--- src/rtl/time_pkg.sv ---
// Shared time-of-day constants and BCD helpers, also used by the VGA
// digit-overlay stage.
// Contents: bcd_t digit type, per-digit maximums, hour limits, and
// tens_digit/units_digit helpers that split a binary value into BCD digits.
package time_pkg;

  typedef logic [3:0] bcd_t;

  localparam int unsigned SEC_TENS_MAX = 5;
  localparam int unsigned MIN_TENS_MAX = 5;
  localparam int unsigned UNITS_MAX    = 9;
  localparam int unsigned HOUR_MAX_24  = 23;
  localparam int unsigned HOUR_MAX_12  = 12;

  // Tens digit of a binary value in the range 0..99.
  function automatic bcd_t tens_digit(input int unsigned v);
    return 4'((v / 10) % 10);
  endfunction

  // Units digit of a binary value in the range 0..99.
  function automatic bcd_t units_digit(input int unsigned v);
    return 4'(v % 10);
  endfunction

endpackage

--- src/rtl/bcd_mod_counter.sv ---
// Two-digit BCD counter with a configurable top value, a wrap value and a
// reset value.
// Ports:
//   clk_i, reset_i  clock and asynchronous active-high reset
//   clr_i           synchronous load of the reset value (takes priority)
//   inc_i           advance by one
//   tens_o, units_o registered BCD digits
//   carry_o_c       combinational: inc_i while the count is at MAX_VAL
module bcd_mod_counter
  import time_pkg::*;
#(
  parameter int unsigned MAX_VAL   = 59,
  parameter int unsigned WRAP_VAL  = 0,
  parameter int unsigned RESET_VAL = 0
) (
  input  logic clk_i,
  input  logic reset_i,
  input  logic clr_i,
  input  logic inc_i,
  output bcd_t tens_o,
  output bcd_t units_o,
  output logic carry_o_c
);

  localparam bcd_t MAX_T   = tens_digit(MAX_VAL);
  localparam bcd_t MAX_U   = units_digit(MAX_VAL);
  localparam bcd_t WRAP_T  = tens_digit(WRAP_VAL);
  localparam bcd_t WRAP_U  = units_digit(WRAP_VAL);
  localparam bcd_t RST_T   = tens_digit(RESET_VAL);
  localparam bcd_t RST_U   = units_digit(RESET_VAL);
  localparam bcd_t U_LIMIT = 4'(UNITS_MAX);

  bcd_t tens_q, tens_d;
  bcd_t units_q, units_d;
  logic at_max_c;

  assign at_max_c  = (tens_q == MAX_T) && (units_q == MAX_U);
  assign carry_o_c = inc_i && at_max_c;

  // Next count: wrap at the top value, otherwise BCD increment.
  always_comb begin
    tens_d  = tens_q;
    units_d = units_q;
    if (clr_i) begin
      tens_d  = RST_T;
      units_d = RST_U;
    end else if (inc_i) begin
      if (at_max_c) begin
        tens_d  = WRAP_T;
        units_d = WRAP_U;
      end else if (units_q == U_LIMIT) begin
        tens_d  = tens_q + 4'd1;
        units_d = 4'd0;
      end else begin
        units_d = units_q + 4'd1;
      end
    end
  end

  always_ff @(posedge clk_i or posedge reset_i) begin
    if (reset_i) begin
      tens_q  <= RST_T;
      units_q <= RST_U;
    end else begin
      tens_q  <= tens_d;
      units_q <= units_d;
    end
  end

  assign tens_o  = tens_q;
  assign units_o = units_q;

endmodule

--- src/rtl/bcd_time_counter.sv ---
// Time-of-day counter driving six BCD digits HH:MM:SS for the VGA overlay,
// with a 1 Hz prescaler from the pixel clock and a set mode with hour and
// minute increment buttons.
// Build option: define CLOCK_12H_EN for a 12-hour clock (12,01..11) with a
// pm output; without it the clock runs 00..23.
// Ports:
//   clk               pixel clock
//   reset             asynchronous active-high reset
//   set_mode          async level, 1 = time-setting mode
//   inc_h, inc_m      async buttons, each rising edge adds an hour/minute
//   h1,h0,m1,m0,s1,s0 registered BCD digits
//   tick              one-clock pulse on each second advance
//   pm                (CLOCK_12H_EN only) toggles on 11 -> 12
module bcd_time_counter
  import time_pkg::*;
#(
  parameter int unsigned CLK_HZ      = 25000000,
  parameter int unsigned SYNC_STAGES = 2
) (
  input  logic       clk,
  input  logic       reset,
  input  logic       set_mode,
  input  logic       inc_h,
  input  logic       inc_m,
  output logic [3:0] h1,
  output logic [3:0] h0,
  output logic [3:0] m1,
  output logic [3:0] m0,
  output logic [3:0] s1,
  output logic [3:0] s0,
  output logic       tick
`ifdef CLOCK_12H_EN
  ,
  output logic       pm
`endif
);

  localparam int unsigned PRE_W = (CLK_HZ > 2) ? $clog2(CLK_HZ) : 1;
  localparam logic [PRE_W-1:0] PRE_TERM = PRE_W'(CLK_HZ - 1);

`ifdef CLOCK_12H_EN
  localparam int unsigned HR_MAX  = HOUR_MAX_12;
  localparam int unsigned HR_WRAP = 1;
  localparam int unsigned HR_RST  = HOUR_MAX_12;
`else
  localparam int unsigned HR_MAX  = HOUR_MAX_24;
  localparam int unsigned HR_WRAP = 0;
  localparam int unsigned HR_RST  = 0;
`endif

  localparam int unsigned SEC_MAX = SEC_TENS_MAX * 10 + UNITS_MAX;
  localparam int unsigned MIN_MAX = MIN_TENS_MAX * 10 + UNITS_MAX;

  // Input synchronizers; the top bit is the synchronized level.
  logic [SYNC_STAGES-1:0] sm_sync_q, h_sync_q, m_sync_q;
  logic                   h_prev_q, m_prev_q;
  logic                   set_mode_s, h_s, m_s;
  logic                   h_edge_c, m_edge_c;

  always_ff @(posedge clk or posedge reset) begin
    if (reset) begin
      sm_sync_q <= '0;
      h_sync_q  <= '0;
      m_sync_q  <= '0;
      h_prev_q  <= 1'b0;
      m_prev_q  <= 1'b0;
    end else begin
      sm_sync_q <= {sm_sync_q[SYNC_STAGES-2:0], set_mode};
      h_sync_q  <= {h_sync_q[SYNC_STAGES-2:0], inc_h};
      m_sync_q  <= {m_sync_q[SYNC_STAGES-2:0], inc_m};
      h_prev_q  <= h_s;
      m_prev_q  <= m_s;
    end
  end

  assign set_mode_s = sm_sync_q[SYNC_STAGES-1];
  assign h_s        = h_sync_q[SYNC_STAGES-1];
  assign m_s        = m_sync_q[SYNC_STAGES-1];
  // Buttons only count while in set mode.
  assign h_edge_c   = set_mode_s && h_s && !h_prev_q;
  assign m_edge_c   = set_mode_s && m_s && !m_prev_q;

  // 1 Hz prescaler; held at zero in set mode so leaving it restarts a full second.
  logic [PRE_W-1:0] presc_q, presc_d;
  logic             tick_q, tick_d;

  always_comb begin
    presc_d = presc_q;
    tick_d  = 1'b0;
    if (set_mode_s) begin
      presc_d = '0;
    end else if (presc_q == PRE_TERM) begin
      presc_d = '0;
      tick_d  = 1'b1;
    end else begin
      presc_d = presc_q + PRE_W'(1);
    end
  end

  always_ff @(posedge clk or posedge reset) begin
    if (reset) begin
      presc_q <= '0;
      tick_q  <= 1'b0;
    end else begin
      presc_q <= presc_d;
      tick_q  <= tick_d;
    end
  end

  assign tick = tick_q;

  // Carry chain, all resolved within one cycle. Set mode breaks the chain
  // so minute increments never carry into hours.
  logic sec_carry_c, min_carry_c, hr_carry_unused;
  logic min_inc_c, hr_inc_c;

  assign min_inc_c = set_mode_s ? m_edge_c : sec_carry_c;
  assign hr_inc_c  = set_mode_s ? h_edge_c : min_carry_c;

  bcd_mod_counter #(
    .MAX_VAL  (SEC_MAX),
    .WRAP_VAL (0),
    .RESET_VAL(0)
  ) u_sec (
    .clk_i    (clk),
    .reset_i  (reset),
    .clr_i    (set_mode_s),
    .inc_i    (tick_d),
    .tens_o   (s1),
    .units_o  (s0),
    .carry_o_c(sec_carry_c)
  );

  bcd_mod_counter #(
    .MAX_VAL  (MIN_MAX),
    .WRAP_VAL (0),
    .RESET_VAL(0)
  ) u_min (
    .clk_i    (clk),
    .reset_i  (reset),
    .clr_i    (1'b0),
    .inc_i    (min_inc_c),
    .tens_o   (m1),
    .units_o  (m0),
    .carry_o_c(min_carry_c)
  );

  bcd_mod_counter #(
    .MAX_VAL  (HR_MAX),
    .WRAP_VAL (HR_WRAP),
    .RESET_VAL(HR_RST)
  ) u_hr (
    .clk_i    (clk),
    .reset_i  (reset),
    .clr_i    (1'b0),
    .inc_i    (hr_inc_c),
    .tens_o   (h1),
    .units_o  (h0),
    .carry_o_c(hr_carry_unused)
  );

`ifdef CLOCK_12H_EN
  // pm flips whenever the hour steps from 11 to 12, in run or set mode.
  logic pm_q, pm_d;

  always_comb begin
    pm_d = pm_q;
    if (hr_inc_c && (h1 == 4'd1) && (h0 == 4'd1)) begin
      pm_d = !pm_q;
    end
  end

  always_ff @(posedge clk or posedge reset) begin
    if (reset) begin
      pm_q <= 1'b0;
    end else begin
      pm_q <= pm_d;
    end
  end

  assign pm = pm_q;
`endif

endmodule

--- config.mk ---
export PLATFORM = ihp-sg13g2
export DESIGN_NAME = bcd_time_counter
export DESIGN_NICKNAME = d
export VERILOG_FILES = /design/src/rtl/time_pkg.sv /design/src/rtl/bcd_mod_counter.sv /design/src/rtl/bcd_time_counter.sv
export SDC_FILE = /design/constraint.sdc
export NUM_CORES = 1
export LEC_CHECK = 0
export ABC_AREA = 1
export BUFFER_PORTS_ARGS = -buffer_cell sg13g2_buf_2
export CORE_ASPECT_RATIO = 1.75
export CORE_UTILIZATION = 55
export CTS_CLUSTER_SIZE = 8
export DETAILED_ROUTE_END_ITERATION = 10
export PLACE_DENSITY = 0.81
export SLEW_MARGIN = 25
export SYNTH_ARGS = -nofsm -noshare
export SYNTH_HDL_FRONTEND = slang
export SYNTH_HIERARCHICAL = 1
export SYNTH_SLANG_ARGS = --single-unit
export TNS_END_PERCENT = 50
--- constraint.sdc ---
create_clock -name clk -period 2.8 [get_ports clk]
set_input_delay 0.14 -clock clk [delete_from_list [all_inputs] [get_ports clk]]
set_output_delay 0.14 -clock clk [all_outputs]
set_load 0.1 [all_outputs]
==> metrics, run 1 <==
Hold Crit Class=primary input to asynchronous set/reset pin; total negative slack=0 ns; final net count=406; vias per cell=between 5 and 6; Iter 0 DRT Violations=roughly 140; Filler cells=roughly 470; clock sinks=58; area of the core=0.00910 mm2; clock root buffer=buf_4; Worst Path Required=approximately 3.0 ns; Layout Cells excl Fill=between 400 and 500; Starting Density=a little under three fifths; largest net degree at the start of global routing=17; clock skew=0.00516 ns; Post-Synthesis Cells=approximately 340; Metal4 wire len=~380 um; ANT cells=0; Routed WL per cell=~19 um; Worst Path Max Fanout=7; final period utilization=83.7%; Yosys Warn Count=6; number of port buffers=29; worst vdd ir=~2.4 mV; failing checks=max-fanout violations; status=finished with violations; CTS Buf Count=17; reg-to-reg endpoint=u_hr/tens_o[3]; DR vias=around 2300; Row Count=33; placed insts=379; well tap count=0; Worst Setup End Kind=register; I/O pin cnt=30; Synth Area per Inst=15.3 um2; hold buffer count at CTS=3; Routed Antenna Nets=0; worst slew pin tran=slightly above 0.3 ns; Die X-Extent=approximately 110 um; fmax=roughly 430 MHz; total gr overflow=0; RSZ-0062 raised after global routing=no; reg2reg start=presc_q[0]; Max Cap Viol=0; DP Wirelength=between 6000 and 7000 um; Metal3 WL post-DR=approximately 2700 um; Layout area overhead=15.7%; worst skew pair latency=about 0.32 ns; Power Dens Cells=~340 mW/mm2; die area=~0.018 mm2; wire length on Metal2=4640 um; crit path kind=register to register; max-fanout violation count=1; post-CTS sizing=0; slew margin rel.=between 80% and 90%; drt total wl=around 7800 um; fraction of layout cells with a size suffix above 1=about a fifth; number of remaining DRC errors=0; Post-CTS Setup Bufs=0; TritonCTS clock tree=built; Final setup viols=0; Pins Over Slew Limit=0; final hold vios=0; leakage power=around 220 nW; Die Ht=163 um; Tot GR Track Use=6.85%; first-pass GRT wire length=roughly 13000 um; number of global-route vias before repair=~2300; R2R setup slack=0.46 ns; Mapped Area=approximately 0.0052 mm2; drt pass-1 iters=4; H-tree depth=4; clk buf depth=2; initial antenna violation count=0; Clock transition at path regs=0.03 ns; reg2reg path depth=20; crit path DAT=roughly 2.6 ns; Worst setup SP type=register; fin crit period=~2.3 ns; gp weighted congestion=slightly below 0.5; overall power=0.00205 W
## worst max-delay path: stages, from the launching register on
cell and delay [ns]:
dfrbpq_1 0.20, nand2_2 0.07, nor3_2 0.12, nand2_1 0.07, inv_1 0.07, nand2_1 0.06, inv_1 0.06, nand4_1 0.13
nor2_1 0.18, inv_2 0.10, nor2_1 0.10, nand2_1 0.08, o21ai_1 0.08, inv_2 0.09, nor2_1 0.07, nand2_1 0.06
o21ai_1 0.09, nand4_1 0.34, nand2_1 0.12, nand3_1 0.09, nand2_1 0.04
## layout make-up
cell class	instances	area (um2)	area share, %
clock buffer	17	392	6.53
clock inverter	6	32.7	0.544
inverter	58	348	5.80
multi-input combinational	221	1980	33.0
sequential	58	2840	47.3
tie	6	43.5	0.726
timing repair buffer	39	363	6.05
## state kept, by name, indices dropped and copies added, names as in the netlist, 2 cells and up
name and flops:
presc_q 25, u_hr/tens_o 4, u_hr/units_o 4, u_min/tens_o 4, u_min/units_o 4, u_sec/tens_o 4, u_sec/units_o 4, h_sync_q 2
m_sync_q 2, sm_sync_q 2
## worst max path at each step
stage / cells past startpoint / to / from
final: 20 / u_hr/tens_o[3] / presc_q[0]
after global routing: 20 / u_hr/tens_o[0] / presc_q[0]
after CTS: 20 / u_hr/tens_o[3] / presc_q[0]
after detailed placement: 20 / u_hr/tens_o[3] / presc_q[0]
after global placement: 20 / u_hr/tens_o[3] / presc_q[0]
after floorplan: 20 / u_hr/tens_o[3] / presc_q[0]
## power by group
group | total (W) | internal [W] | switching (W)
sequential | 0.00120 | 0.00116 | 0.0000310
clock | 0.000662 | 0.000435 | 0.000227
combinational | 0.000190 | 0.0000408 | 0.000149
total | 0.00205 | 0.00164 | 0.000408
## cells in the final DEF (no fill, tap or decap), types with 11 or more instances in the layout
cell      instances
nor3_1           33
dfrbpq_1         58
nand2_1          57
nand3_1          11
inv_1            52
nor2_1           38
buf_8            16
a21oi_1          22
nand4_1          11
buf_2            29
## per-layer routing
layer	track usage [%]	up-vias	share of wire [%]
Metal5	0	-	0
Metal4	0.223	0	4.8
Metal3	8.78	68	35
Metal2	20.2	982	60
Metal1	-	1256	-
## through the flow
step | hold WS (ns) | cell area, um2 | setup slack, ns | util, %
global placement | 0.184 | 5530 | 0.592 | 60.7
global route | 0.160 | 6000 | 0.124 | 65.9
floorplan | 0.172 | 5220 | 0.810 | -
finish | 0.149 | 6000 | 0.456 | 65.9
CTS | 0.159 | 6000 | 0.432 | 65.9
detailed placement | 0.184 | 5530 | 0.441 | 60.7
No activity file was read; power rests on OpenSTA's default activity.
==> inputs of run 2 (changes only) <==
- ABC_AREA: 1 -> 0
- CORE_UTILIZATION: 55 -> 53
- PLACE_DENSITY: 0.81 -> 0.82
- clock period: 2.8 -> 2.1 ns (I/O delays scaled with it)
==> run 2 against run 1 <==
  * Via count is 23% higher
  * First-iteration DRC count increased by 63%
  * The run ends with max-fanout violations, negative setup slack unresolved
  * Die area is 6.1% higher
  * Fmax is 9.9% lower
  * Sequential share of layout area shrank 6.2 points
  * Largest power group unchanged
  * Core utilization increased by 3.0 points
  * Synthesized cell count down 8.3%
==> metrics, run 2 <==
Filler cells=467 (was 468); final period utilization=124% (was 83.7%); initial antenna violation count=0 (unchanged); well tap count=0 (unchanged); Post-Synthesis Cells=311 (was 339); clock sinks=58 (unchanged); I/O pin cnt=30 (unchanged); CTS Buf Count=17 (unchanged); H-tree depth=4 (unchanged); Clock transition at path regs=0.03 ns (about the same); leakage power=237 nW (was 224 nW); Worst Path Required=2.32 ns (was 3.00 ns); max-fanout violation count=1 (unchanged); final net count=453 (was 406); post-synth cell types=31; total negative slack=-4.07 ns (was 0 ns); Routed Antenna Nets=0 (unchanged); DR vias=2835 (was 2306); pre-CTS setup slack=-0.333 ns (was 0.441 ns); crit path DAT=2.82 ns (was 2.55 ns); Final setup viols=12 (was 0); Starting Density=54.0% (was 57.0%); Iter 0 DRT Violations=221 (was 136); placed inst area=0.00604 mm2 (was 0.00553 mm2); top post-synthesis cells by count=dfrbpq_1 (58), nor2_1 (28), o21ai_1 (23); status=finished with violations (unchanged); Power Dens Cells=367 mW/mm2 (was 341 mW/mm2); final hold vios=0 (unchanged); largest net degree at the start of global routing=17 (unchanged); final setup margin=-0.503 ns (was 0.456 ns); die area=0.0188 mm2 (was 0.0177 mm2); sequential area share after synthesis=between 50% and 60%; Worst setup SP type=register (unchanged); Layout Cells excl Fill=460 (was 405); drt total wl=10300 um (was 7760 um); leading area contributor after synthesis=dfrbpq_1; Worst Path Max Fanout=5 (was 7); gp weighted congestion=0.469 (was 0.484); most common flop cell mapped by yosys=dfrbpq_1; fin crit period=2.60 ns (was 2.34 ns); Mapped Area=0.00542 mm2 (was 0.00519 mm2); Die X-Extent=111 um (was 108 um); fmax=384 MHz (was 427 MHz); total gr overflow=0 (unchanged); crit path kind=register to register (unchanged); Metal3 WL post-DR=3350 um (was 2750 um); Metal4 wire len=842 um (was 376 um); Die Ht=169 um (was 163 um); commonest non-fill, non-tap cells in the layout=buf_1 (90), dfrbpq_1 (55), buf_2 (37), inv_1 (25), nor2_1 (24) (was dfrbpq_1 (58), nand2_1 (57), inv_1 (52), nor2_1 (38), nor3_1 (33)); Design Area, Final=0.00691 mm2 (was 0.00600 mm2); worst vdd ir=9.12 mV (was 2.41 mV); flops & latches, synth=58; max FFs per register=25 (unchanged); commonest non-fill, non-tap cell in the layout=buf_1 (was dfrbpq_1); vias per cell=6.16 (was 5.69); top-count cell post-synth=dfrbpq_1; Hold Crit Class=primary input to asynchronous set/reset pin (unchanged); Layout area overhead=27.6% (was 15.7%); area of the core=0.0100 mm2 (was 0.00910 mm2); failing checks=max-fanout violations, negative setup slack (was max-fanout violations); Min Hold Slack=0.139 ns (was 0.149 ns); clk buf depth=2 (unchanged); slew margin rel.=89.5% (was 87.6%); ANT cells=0 (unchanged); wire length on Metal2=6080 um (was 4640 um); Yosys Warn Count=6 (unchanged); Routed WL per cell=22.3 um (was 19.2 um); Worst Setup End Kind=register (unchanged); Row Count=35 (was 33); worst slew pin tran=0.264 ns (was 0.311 ns); number of global-route vias before repair=2654 (was 2308); worst skew pair latency=0.33 ns (was 0.32 ns); Tot GR Track Use=8.12% (was 6.85%); RSZ-0062 raised after global routing=yes (was no); Max Cap Viol=0 (unchanged); number of port buffers=29 (unchanged); Synth Area per Inst=17.4 um2 (was 15.3 um2); clock skew=0.00843 ns (was 0.00516 ns); Pins Over Slew Limit=0 (unchanged); number of remaining DRC errors=0 (unchanged); placed insts=391 (was 379); clock root buffer=buf_4 (unchanged); Yosys top cell area share=about 52%; drt pass-1 iters=5 (was 4); dominant cells by area after synthesis=dfrbpq_1 (52%), xnor2_1 (4.6%), o21ai_1 (3.9%), nor2_1 (3.8%), a221oi_1 (2.4%); first-pass GRT wire length=16800 um (was 13500 um); R2R setup slack=-0.50 ns (was 0.46 ns); DP Wirelength=7160 um (was 6000 um); Biggest register=presc_q (unchanged); TritonCTS clock tree=built (unchanged); fraction of layout cells with a size suffix above 1=16.7% (was 19.8%)
## run 2: power breakdown
| group | internal [W] | switching (W) |
|---|---|---|
| Sequential | 0.00150 | 0.00000667 |
| Combinational | 0.0000209 | 0.0000444 |
| Clock | 0.000624 | 0.000340 |
## run 2: worst paths after layout
| kind | startpoint | to | cells past startpoint |
|---|---|---|---|
| max | presc_q[8] | u_hr/tens_o[0] | 21 |
| min | reset | h_prev_q | 2 |
| max reg2reg | presc_q[8] | u_hr/tens_o[0] | 21 |
| min reg2reg | h_sync_q[0] | h_sync_q[1] | 0 |
| max in group asynchronous | reset | presc_q[0] | 4 |
| min in group clk | h_sync_q[0] | h_sync_q[1] | 0 |
## run 2: stage by stage
step / util [%] / power (W)
finish: 68.9 / 0.00254
CTS: 68.4 / 0.00255
detailed placement: 60.2 / 0.00158
global route: 68.9 / 0.00262
global placement: 60.2 / 0.00158
floorplan: - / 0.00156
## run 2: cells by family (layout without fill, tap and decap cells)
group / count (synthesis) / in the layout / share of synthesized area (%)
AND/OR/NAND/NOR: 144 / 144 / 26.6
AO/OA/AOI/OAI: 46 / 46 / 8.67
flip-flops: 58 / 58 / 52.4
XOR/XNOR: 22 / 22 / 5.89
multiplexers: 5 / 5 / 1.67
other: 1 / 10 / 0.134
buffers and inverters: 35 / 175 / 4.59
## run 2: final cells by class
class                           instances  area (um2)  area share [%]
Clock buffer                           25         450            6.51
Clock inverter                          6        32.7           0.472
Inverter                               19         103            1.50
Multi-Input combinational cell        217        2380            34.4
Sequential cell                        58        2850            41.2
Tie cell                               10        72.6            1.05
Timing Repair Buffer                  125        1030            14.9
## run 2: worst max-delay path: stages (launching register included)
cell and delay (ns):
dfrbpq_2 0.18, or4_1 0.22, nor4_2 0.16, and3_1 0.16, nor2b_2 0.11, nand3b_1 0.16, nor2_2 0.11, buf_1 0.08
and3_1 0.11, nand2b_1 0.06, o21ai_1 0.06, nand3b_1 0.14, nor2_2 0.08, and3_1 0.13, nand2b_1 0.07, o21ai_1 0.09
nand3b_1 0.13, buf_4 0.11, buf_1 0.08, nor3_2 0.08, xnor2_1 0.11, nor2_1 0.04
## run 2: routing by layer
metal / global-route usage (%) / vias up / part of all wire (%)
Metal5: 0 / - / 0
Metal4: 0.914 / 0 / 8.2
Metal3: 9.06 / 133 / 33
Metal2: 24.6 / 1286 / 59
Metal1: - / 1416 / -
## run 2: timing repair
action                                  CTS  global route
setup buffers                            36            11
gates resized for setup                   5            19
hold buffers                              3             0
hold endpoints to repair                  3             0
pin swaps                                11            17
endpoints found under the setup margin    7            17
